===== src/rtl/mod_counter_if.sv =====
// Signal bundle for one mod_counter stage: control and modulus in, count/cout/tc out.
// The master side drives the controls; the counter itself connects to the slave side.
interface mod_counter_if #(
    parameter int WIDTH = 4
);
    logic             en;
    logic             up;
    logic             load;
    logic [WIDTH-1:0] load_val;
    logic [WIDTH-1:0] modulus;
    logic [WIDTH-1:0] count;
    logic             cout;
    logic             tc;

    modport master (
        output en, up, load, load_val, modulus,
        input  count, cout, tc
    );

    modport slave (
        input  en, up, load, load_val, modulus,
        output count, cout, tc
    );
endinterface


===== src/rtl/mod_counter.sv =====
// Up/down modulo counter (range 0..modulus) with load, registered wrap pulse and a
// combinational terminal count for cascading. MOD_COUNTER_WRAPCNT_EN adds a saturating wrap_cnt.
module mod_counter #(
    parameter int               WIDTH = 4,
    parameter logic [WIDTH-1:0] INIT  = '0
) (
    input  logic           clk,
    input  logic           reset,
    mod_counter_if.slave   bus
`ifdef MOD_COUNTER_WRAPCNT_EN
    ,
    output logic [7:0]     wrap_cnt
`endif
);

    logic [WIDTH-1:0] count_q, count_nxt;
    logic             cout_q, cout_nxt;

    // NOTE: every variable written here gets a default first, so no path infers a latch.
    always_comb begin
        count_nxt = count_q;
        cout_nxt  = 1'b0;
        if (bus.load) begin
            count_nxt = (bus.load_val > bus.modulus) ? bus.modulus : bus.load_val;
        end else if (bus.en) begin
            if (bus.up) begin
                if (count_q >= bus.modulus) begin
                    count_nxt = '0;
                    cout_nxt  = 1'b1;
                end else begin
                    count_nxt = count_q + WIDTH'(1);
                end
            end else begin
                if (count_q == '0) begin
                    count_nxt = bus.modulus;
                    cout_nxt  = 1'b1;
                end else if (count_q > bus.modulus) begin
                    // Out-of-range after the modulus was lowered: snap down without a borrow.
                    count_nxt = bus.modulus;
                end else begin
                    count_nxt = count_q - WIDTH'(1);
                end
            end
        end
    end

    // NOTE: state registers use non-blocking assignments so all flops update together.
    always_ff @(posedge clk or negedge reset) begin
        if (!reset) begin
            count_q <= INIT;
            cout_q  <= 1'b0;
        end else begin
            count_q <= count_nxt;
            cout_q  <= cout_nxt;
        end
    end

    assign bus.count = count_q;
    assign bus.cout  = cout_q;
    assign bus.tc    = bus.en & ~bus.load &
                       (bus.up ? (count_q >= bus.modulus) : (count_q == '0));

`ifdef MOD_COUNTER_WRAPCNT_EN
    always_ff @(posedge clk or negedge reset) begin
        if (!reset) begin
            wrap_cnt <= 8'd0;
        end else if (bus.load) begin
            wrap_cnt <= 8'd0;
        end else if (cout_nxt && (wrap_cnt != 8'hFF)) begin
            wrap_cnt <= wrap_cnt + 8'd1;
        end
    end
`endif

endmodule


===== src/flat_wrapper.sv =====
// flat-port wrapper written by rule: the top's interface ports become plain ports
module mod_counter_flat 
#(
    parameter int               WIDTH = 4,
    parameter logic [WIDTH-1:0] INIT  = '0
)
  (clk, reset, bus_en, bus_up, bus_load, bus_load_val, bus_modulus, bus_count, bus_cout, bus_tc);
  mod_counter_if #(.WIDTH(WIDTH)) bus_i ();
  input  logic clk;
  input  logic reset;
  input wire logic [$bits(bus_i.en)-1:0] bus_en;
  input wire logic [$bits(bus_i.up)-1:0] bus_up;
  input wire logic [$bits(bus_i.load)-1:0] bus_load;
  input wire logic [$bits(bus_i.load_val)-1:0] bus_load_val;
  input wire logic [$bits(bus_i.modulus)-1:0] bus_modulus;
  output wire logic [$bits(bus_i.count)-1:0] bus_count;
  output wire logic [$bits(bus_i.cout)-1:0] bus_cout;
  output wire logic [$bits(bus_i.tc)-1:0] bus_tc;
  assign bus_i.en = bus_en;
  assign bus_i.up = bus_up;
  assign bus_i.load = bus_load;
  assign bus_i.load_val = bus_load_val;
  assign bus_i.modulus = bus_modulus;
  assign bus_count = bus_i.count;
  assign bus_cout = bus_i.cout;
  assign bus_tc = bus_i.tc;
  mod_counter #(.WIDTH(WIDTH), .INIT(INIT)) u_core (.clk(clk), .reset(reset), .bus(bus_i));
endmodule

===== config.mk =====
export PLATFORM = asap7
export DESIGN_NAME = mod_counter_flat
export DESIGN_NICKNAME = d
export VERILOG_FILES = /design/src/rtl/mod_counter_if.sv /design/src/rtl/mod_counter.sv /design/src/flat_wrapper.sv
export SDC_FILE = /design/constraint.sdc
export NUM_CORES = 1
export LEC_CHECK = 0
export ABC_CLOCK_PERIOD_IN_PS = 296
export CELL_PAD_IN_SITES_DETAIL_PLACEMENT = 1
export CELL_PAD_IN_SITES_GLOBAL_PLACEMENT = 2
export CORE_MARGIN = 1.2
export CORE_UTILIZATION = 44
export CORNER = BC
export CTS_BUF_LIST = BUFx2_ASAP7_75t_R
export DETAILED_ROUTE_END_ITERATION = 8
export DONT_BUFFER_PORTS = 1
export GPL_TIMING_DRIVEN = 0
export PLACE_DENSITY = 0.95
export SYNTH_ARGS = -nofsm -noshare
export SYNTH_HDL_FRONTEND = slang
export SYNTH_SLANG_ARGS = --single-unit

===== constraint.sdc =====
# times in ps, capacitances in fF
create_clock -name clk -period 296 [get_ports clk]
set_input_delay 74 -clock clk [delete_from_list [all_inputs] [get_ports clk]]
set_output_delay 74 -clock clk [all_outputs]
set_load 5 [all_outputs]

# Word-level counts from Yosys, hierarchy flattened
# Cells that the tools add are included.
[word_totals]
in_bits = 13
regBits = 5
output_inout_bits = 6
wordCells = 25
[classes]
n_reduce_logical = 2
addsub = 2
bitwise = 3
order_cmp = 3
muxes = 13
[op_table]
columns = ["cell", "count"]
rows = [
  ["$mux 4", 7],
  ["$gt 4x4->1", 2],
  ["$mux 1", 6],
  ["$add 4x1->4 const B", 1],
  ["$ge 4x4->1", 1],
  ["$logic_not 4->1", 1],
  ["$sub 4x1->4 const B", 1],
  ["$and 1x1->1", 2],
  ["$reduce_bool 2->1", 1],
  ["$not 1->1", 1],
]

# Logic depth before layout (Yosys ltp)
# Gate-level depths: netlist (run 1).
[logic_depth]
ltp_word = 6
ltp_mapped = 6
depth_no_buf = 5

# Least setup slack after synthesis (run 1)
# OpenSTA, ideal clock, no wires.
[synth_timing]
path_kind = "input-to-output"
start = "in bus_modulus[0]"
end = "out bus_tc"
path_buffers = 1
slack_ps = 42.5
arrival_ps = 179.5
stages = 5
required_ps = 222.0
cell_sequence = "BUFx3 -> AO21x1 -> AOI211x1 -> OR3x1 -> AND4x1"
[synth_between]
elab_chain_len = 3
[synth_rtl]
columns = ["element", "line_no", "source"]
rows = [
  ["start: declaration", "flat_wrapper.sv:15", "input wire logic [$bits(bus_i.modulus)-1:0] bus_modulus;"],
  ["$ge 4x4->1", "mod_counter.sv:61", "(bus.up ? (count_q >= bus.modulus) : (count_q == '0));"],
  ["$mux 1", "mod_counter.sv:61", ""],
  ["$and 1x1->1", "mod_counter.sv:60", "assign bus.tc = bus.en & ~bus.load &"],
  ["end: declaration", "flat_wrapper.sv:18", "output wire logic [$bits(bus_i.tc)-1:0] bus_tc;"],
]
# Every way passes these cells.

# Final worst setup path (run 1)
[layout_timing]
start = "reg u_core.count_q[0] (netlist: u_core.bus.count[0])"
end = "out bus_tc"
[layout_between]
elab_chain_len = 3
[layout_rtl]
columns = ["element", "line_no", "source"]
rows = [
  ["start: declaration", "mod_counter.sv:16", "logic [WIDTH-1:0] count_q, count_nxt;"],
  ["start signal: assignment", "mod_counter.sv:53", "count_q <= count_nxt;"],
  ["$ge 4x4->1 / $logic_not 4->1 (equally long branches)", "mod_counter.sv:61", ""],
  ["$mux 1 *", "mod_counter.sv:61", ""],
  ["$and 1x1->1 *", "mod_counter.sv:60", ""],
]
# Every way passes the cells marked *; elsewhere a longest branch is shown, timed or not.

==> results.md, run 1 <==
- Outcome: finished, final reports clean
- Static leakage: 8.623 nW
- Post-Syn Area: 13.30 sq um
- GPL Wtd Cong: 0.4735
- Vias in the first global route: 1,023
- Final Hold Viols: 0
- Mean routed wirelength per cell: 1.868 microns
- Power Density: 13,300 mW/mm^2
- Slew @ Worst Pin: 53.89 ps
- Nets@finish: 128
- Worst hold-check path type: in -> async
- Critical Path End Type: primary output
- Startpoint class of the critical path: flop
- GRT Residual Overflow: 0
- Slew Viols, Final: 0
- Final worst path period share: 94.58%
- Max VDD drop: 7.171 mV
- Drt total wl: 284 microns
- WP data arrival: 206 ps
- Diodes inserted: 0
- M4 wire length: 33 microns
- PortBufs: 0
- Dpl ws: 34.48 ps
- Origin of the critical flop-to-flop path: u_core.bus.count[0]
- Tot Pwr: 0.1978 mW
- Total number of H-tree levels: 1
- Worst Skew: 1.345 ps
- Setup TNS: 0 ps
- Sequential-to-total area share from yosys stat: 14.25%
- Area growth syn-to-layout: 11.84%
- Layout cell share with drive strength beyond 1: 39.47%
- Initial DRC Count: 20
- Syn Inst Count: 106
- FF+latch count, synth: 5
- Final min period: 280.0 ps
- Setup Buffers After CTS: 0
- Worst-Skew Late Latency: 26 ps
- CTS Buf Count: 3
- Setup Crit Path Kind: reg -> out
- Root Driver: BUFx2
- WP data required: 222 ps
- Hold bufs inserted after CTS: 0
- # fillers: 201
- CTS max path bufs: 2
- Chip Height: 7.897 microns
- M3 routed WL: 148 microns
- Design area: 14.87 sq um
- # IOs: 19
- Distinct cells, synth: 40
- Vias: 1,032
- Synthesized area per cell: 0.1254 sq um
- Yosys warns: 1
- Post-Layout Cell Count: 152
- Max Fclk: 3572 MHz
- Core area: 27.98 sq um
- CTS tree: built
- Crit-path max FO: 10
- Total Die Area: 62.36 sq um
- Initial core utilization: 47.52%
- Final number of setup-violating endpoints: 0
- DR DRC count: 0
- Pin count of the biggest net entering global routing: 11
- CP Launch Point: u_core.bus.count[0]
- Setup ws final: 16.03 ps
- Die Width: 7.897 microns
- DP Area: 14.58 sq um
- Vias/cell: 6.789
- Row cnt: 19
- First-pass GRT wire length: 471 microns
- # clock sinks: 5
- CTS resizes: 0
- Overall Global Routing Usage: 6.040%
- Top FF cell, synth: DFFASRHQNx1
- Clk slew on worst S/H paths: 9 ps
- Ys async rst share: 100.0%
- Slew HR: 83.16%
- DRT Pass-1 Iters: 2
- Max Cap Viol: 0
- DRT M2 WL: 93 microns
- # placed instances: 148
- Detailed placement HPWL: 239 microns
- RSZ-0062 raised after global routing: no
- R2R cell count: 6
- Final ANT Viol Nets: 0
-- layer usage --
| metal | vias up | global-route usage [%] | part of all wire (%) |
|---|---|---|---|
| M5 | 0 | 1.751 | 3.2 |
| M4 | 11 | 2.732 | 12 |
| M1 | 391 | - | - |
| M6 | 0 | 0 | 0 |
| M7 | - | 0 | 0 |
| M2 | 572 | 11.65 | 33 |
| M3 | 58 | 13.16 | 52 |
-- cell usage after synthesis, types with 3 or more instances --
| master | count | area (sq um) |
|---|---|---|
| AND3x1 | 7 | 0.6124 |
| AOI221x1 | 3 | 0.6124 |
| INVx1 | 11 | 0.4811 |
| NAND2x1 | 5 | 0.4374 |
| OA21x2 | 3 | 0.3062 |
| AND2x2 | 7 | 0.6124 |
| BUFx6f | 4 | 0.5832 |
| XNOR2x1 | 4 | 0.6998 |
| NOR2x1 | 5 | 0.4374 |
| AO221x1 | 4 | 0.5832 |
| XOR2x2 | 3 | 0.4811 |
| OR4x1 | 3 | 0.3062 |
| DFFASRHQNx1 | 5 | 1.895 |
| AO21x1 | 4 | 0.3499 |
-- registers in the layout (all words and copies together) (netlist names) --
signal and count:
u_core.bus.cout 1, u_core.bus.count 4
-- path summary, 6_finish.rpt --
| check | end | slack (ps) |
|---|---|---|
| max | bus_tc | 16 |
| min | u_core.bus.count[3] | 28 |
| max reg2reg | u_core.bus.count[1] | 94 |
| min reg2reg | u_core.bus.count[3] | 87 |
| max in group asynchronous | u_core.bus.cout | 256 |
| min in group clk | u_core.bus.cout | 64 |
-- kinds of logic after synthesis --
logic type | Yosys count | synth area share (%)
AOI/OAI and AO/OA | 28 | 31.36
xor gates and xnor gates | 10 | 12.61
adders and majority gates | 2 | 1.974
DFF | 5 | 14.25
and+or+nand+nor | 39 | 27.63
other | 1 | 0.3289
buffers and inverters | 21 | 11.84
-- metrics by stage --
stage,hold WS (ps),utilization [%]
after detailed placement,57.21,52.11
after global placement,57.20,52.11
after global routing,26.82,53.15
after floorplan,57.10,-
after CTS,28.46,53.15
final,28.47,53.15
-- critical path, cell delays in order, from the launching register on --
cell and delay, ps:
DFFASRHQNx1 61, BUFx6f 23, AND4x2 34, OR2x4 22, AND4x1 39
-- report_power, final --
| part | internal [mW] | leakage (nW) | switching [mW] |
|---|---|---|---|
| sequential | 0.0261 | 0.558 | 0.00461 |
| combinational | 0.0692 | 7.89 | 0.0697 |
| clock | 0.0177 | 0.174 | 0.0106 |
-- cell usage in the layout, fill, tap and decap left out, types with 3 or more instances in the layout --
cell type    instances
OA21x2               3
AND2x2               7
XNOR2x1              4
DFFASRHQNx1          5
INVx1               11
BUFx6f               4
XOR2x2               3
AOI221x1             3
AO21x1               4
BUFx2                5
AND3x1               7
NOR2x1               5
OR4x1                3
TIEHIx1              5
NAND2x1              5
AO221x1              4
-- area by class of cell --
cell class              count  area, sq um  share of cell area, %
inverters                  13       0.5978                  4.020
flip-flops and latches      5        1.895                  12.75
tie cells                   5       0.2187                  1.471
plain buffers               8       0.9769                  6.569
clock buffers               4       0.2916                  1.961
multi-input cells          79        9.783                  65.78
well taps                  38        1.108                  7.451
(Power assumes the default switching activity.)
==> inputs of run 2 (changes only) <==
- CORE_ASPECT_RATIO: unset -> 0.75
==> results.md, run 2 (synthesis results as in run 1) <==
- Outcome: finished, final reports clean
- Max Fclk: 3553 MHz
- Mean routed wirelength per cell: 1.966 microns
- Detailed placement HPWL: 243.4 microns
- R2R cell count: 6
- Core area: 28.75 sq um
- First-pass GRT wire length: 481 microns
- CTS max path bufs: 2
- Setup Buffers After CTS: 0
- Die Width: 8.747 microns
- Storage cell area: 1.895 sq um
- Static leakage: 8.623 nW
- Worst hold-check path type: in -> async
- Row cnt: 17
- CP max-delay cell: DFFASRHQNx1
- Area growth syn-to-layout: 10.96%
- Crit path depth: 4
- Overall Global Routing Usage: 5.962%
- Vias in the first global route: 1,001
- Slew Viols, Final: 0
- Initial DRC Count: 26
- Slew @ Worst Pin: 55.54 ps
- Max Cap Viol: 0
- GPL Wtd Cong: 0.4882
- Clk pwr share: 14.0%
- Power Density: 13,420 mW/mm^2
- DP Area: 14.46 sq um
- CTS Buf Count: 3
- Internal power: 0.1129 mW
- Crit-path max FO: 10
- Core Util, Final: 51.32%
- Setup TNS: 0 ps
- M3 routed WL: 132 microns
- Worst Skew: 1.204 ps
- Startpoint class of the critical path: flop
- # clock sinks: 5
- PortBufs: 0
- Post-Layout Cell Count: 148
- Dpl ws: 33.70 ps
- Commonest non-fill, non-tap cell in the layout: INVx1
- Setup Crit Path Kind: reg -> out
- CTS tree: built
- Hold bufs inserted after CTS: 0
- Setup ws final: 14.53 ps
- Reg power frac: 15.5%
- Final worst path period share: 95.09%
- Delay-heaviest family, CP: simple AND/OR/NAND/NOR gates
- # placed instances: 144
- Drt total wl: 291 microns
- Area of the multi-input gates: 9.783 sq um
- M4 wire length: 31 microns
- DRT M2 WL: 115 microns
- Worst-Skew Late Latency: 26 ps
- Design area: 14.76 sq um
- CTS resizes: 0
- Tot Pwr: 0.1980 mW
- Layout cell share with drive strength beyond 1: 39.47%
- Switching share of total power: 42.94%
- Max VDD drop: 2.176 mV
- Hold slack: 28.98 ps
- WP data arrival: 207 ps
- # fillers: 215
- Total number of H-tree levels: 1
- # IOs: 19
- Root Driver: BUFx2
- Total Die Area: 62.63 sq um
- Initial core utilization: 46.25%
- Vias: 1,034
- Slew HR: 82.64%
- FF-to-FF setup slack: 93 ps
- Diodes inserted: 0
- Nets@finish: 128
- Buf+Inv Stages, Crit Path: 1
- Commonest cells after routing, fill and taps aside: INVx1 (11), AND2x2 (7), AND3x1 (7)
- RSZ-0062 raised after global routing: no
- Chip Height: 7.160 microns
- Final ANT Viol Nets: 0
- Max reg flops: 4
- Final min period: 281.5 ps
- Pin count of the biggest net entering global routing: 11
- Final Hold Viols: 0
- WP data required: 222 ps
- Final number of setup-violating endpoints: 0
- Comb power frac: 70.4%
- GRT Residual Overflow: 0
- DR DRC count: 0
- Switching power: 0.08501 mW
- Critical Path End Type: primary output
- Clk slew on worst S/H paths: 9 ps
- Critical path cell sequence: BUFx6f > AND4x2 > OR2x4 > AND4x1
- DRT Pass-1 Iters: 3
- CP peak stage delay: 61 ps
- Vias/cell: 6.986
[run 2: cell counts in the layout (fill, tap and decap cells not counted)]
No cell type changed its count.
[run 2: power by group through the flow]
stage / Clock, mW / Sequential, mW / Combinational [mW]
2_1_floorplan: 0 / 0.0303 / 0.128
3_3_place_gp: 0 / 0.0309 / 0.138
3_5_place_dp: 0 / 0.0311 / 0.139
4_1_cts: 0.0282 / 0.0307 / 0.139
5_1_grt: 0.0297 / 0.0311 / 0.145
6_report: 0.0278 / 0.0307 / 0.139
[run 2: per-layer routing]
metal / vias to the layer above / share of wire, % / track usage, %
M3: 70 / 45 / 11.87
M7: - / 0 / 0
M2: 558 / 40 / 12.55
M5: 0 / 3.4 / 1.481
M6: 0 / 0 / 0
M1: 393 / - / -
M4: 13 / 11 / 3.133
[run 2: layout make-up]
class	count	area share (%)
multi-input cells	79	66.30
flip-flops and latches	5	12.85
tie cells	5	1.482
inverters	13	4.051
well taps	34	6.719
plain buffers	8	6.621
clock buffers	4	1.976
[run 2: path summary, 6_finish.rpt]
check,from,end
max in group asynchronous,reset,u_core.bus.count[2]
hold / removal,reset,u_core.bus.count[3]
min in group clk,bus_en,u_core.bus.cout
setup reg to reg,u_core.bus.count[0],u_core.bus.count[1]
hold reg to reg,u_core.bus.count[3],u_core.bus.count[3]
setup / recovery,u_core.bus.count[0],bus_tc
==> inputs of run 3 (changes only) <==
- ABC_CLOCK_PERIOD_IN_PS: 296 -> 320
- CORE_UTILIZATION: 44 -> 41
- PLACE_DENSITY: 0.95 -> 0.92
- clock period: 296 -> 320 ps (I/O delays scaled with it)
==> results.md, run 3 (synthesis results as in run 1) <==
- Outcome: finished, final reports clean
- Max Fclk: 3495 MHz
- Max reg flops: 4
- Startpoint class of the critical path: flop
- Critical path cell sequence: BUFx6f > AND4x2 > OR2x4 > AND4x1
- Overall Global Routing Usage: 5.691%
- # placed instances: 144
- CP peak stage delay: 61 ps
- Diodes inserted: 0
- RSZ-0062 raised after global routing: no
- Mean routed wirelength per cell: 1.959 microns
- WP data required: 240 ps
- WP data arrival: 206 ps
- CTS resizes: 0
- Max VDD drop: 1.946 mV
- Worst Skew: 1.126 ps
- DRT Pass-1 Iters: 2
- Buf+Inv Stages, Crit Path: 1
- GRT M3 Usage: 11.94%
- Slew HR: 82.77%
- Max Cap Viol: 0
- Origin of the critical flop-to-flop path: u_core.bus.count[0]
- Die Width: 8.975 microns
- GPL Wtd Cong: 0.5015
- Nets@finish: 128
- Slew Viols, Final: 0
- Worst reg2reg endpoint: u_core.bus.count[1]
- Pin count of the biggest net entering global routing: 11
- Crit-path max FO: 10
- Slew @ Worst Pin: 55.13 ps
- Setup Crit Path Kind: reg -> out
- Area growth syn-to-layout: 10.96%
- Chip Height: 7.331 microns
- Setup TNS: 0 ps
- R2R cell count: 6
- PortBufs: 0
- Most Crowded Layer GR: M3
- First-pass GRT wire length: 471 microns
- Delay-heaviest family, CP: simple AND/OR/NAND/NOR gates
- Setup Buffers After CTS: 0
- GRT Residual Overflow: 0
- Row cnt: 17
- M4 usage: 2.033%
- Vias/cell: 6.959
- Total number of H-tree levels: 1
- Commonest cells after routing, fill and taps aside: INVx1 (11), AND2x2 (7), AND3x1 (7)
- # clock sinks: 5
- Layout cell share with drive strength beyond 1: 39.47%
- Post-Layout Cell Count: 148
- Vias in the first global route: 1,017
- Commonest non-fill, non-tap cell in the layout: INVx1
- CP max-delay cell: DFFASRHQNx1
- Core area: 29.74 sq um
- Final worst path period share: 89.42%
- Final Hold Viols: 0
- Critical Path End Type: primary output
- Root Driver: BUFx2
- Tot Pwr: 0.1828 mW
- CTS Buf Count: 3
- Detailed placement HPWL: 239.9 microns
- Initial DRC Count: 41
- Total Die Area: 65.80 sq um
- CTS max path bufs: 2
- Final min period: 286.1 ps
- Worst hold-check path type: in -> async
- Power Density: 12,390 mW/mm^2
- GR Layer Usage M2: 11.38%
- Static leakage: 8.623 nW
- Setup ws final: 33.86 ps
- DR DRC count: 0
- Final ANT Viol Nets: 0
- Drt total wl: 290 microns
- Initial core utilization: 44.71%
- Dpl ws: 46.14 ps
- Final number of setup-violating endpoints: 0
- # IOs: 19
- FF-to-FF setup slack: 119 ps
- CTS tree: built
- Hold bufs inserted after CTS: 0
- Worst-Skew Late Latency: 26 ps
- Clk slew on worst S/H paths: 9 ps
- Vias: 1,030
## run 3: cell counts in the layout (fill, tap and decap cells not counted)
Identical to the previous run, type by type.
## run 3: how the worst max path moves through the flow
| stage | start | to | slack, ps | cells after the start |
|---|---|---|---|---|
| after floorplan | bus_modulus[0] | bus_tc | 54 | 5 |
| after global placement | bus_modulus[1] | bus_tc | 46 | 5 |
| after detailed placement | bus_modulus[1] | bus_tc | 46 | 5 |
| after CTS | u_core.bus.count[0] | bus_tc | 33 | 4 |
| after global routing | u_core.bus.count[0] | bus_tc | 29 | 4 |
| final | u_core.bus.count[0] | bus_tc | 34 | 4 |
## run 3: report_power, final
group | internal, mW | switching, mW | leakage [nW]
Sequential | 0.0241 | 0.00434 | 0.558
Combinational | 0.0640 | 0.0646 | 7.89
Clock | 0.0164 | 0.00938 | 0.174
Total | 0.104 | 0.0783 | 8.62
## run 3: cell type report
cell class	count	area, sq um
multi-input combinational	79	9.783
tap	34	0.9914
inverter	13	0.5978
buffer	8	0.9769
sequential	5	1.895
clock buffer	4	0.2916
fill	206	14.99
tie	5	0.2187
## run 3: stage by stage
stage	cell area, sq um	utilization (%)	hold WS, ps
after floorplan	13.47	-	63.10
after global placement	14.46	48.63	63.22
after detailed placement	14.46	48.63	63.21
after CTS	14.76	49.61	34.79
after global routing	14.76	49.61	33.27
final	14.76	49.61	35.05
## run 3: per-layer routing
layer  vias to the layer above  part of all wire (%)  routed length, microns
M1                         392                     -                       -
M2                         554                    36                     103
M3                          68                    47                     135
M4                          16                    11                      32
M5                           0                   6.2                      18
M6                           0                     0                       0
M7                           -                     0                       0
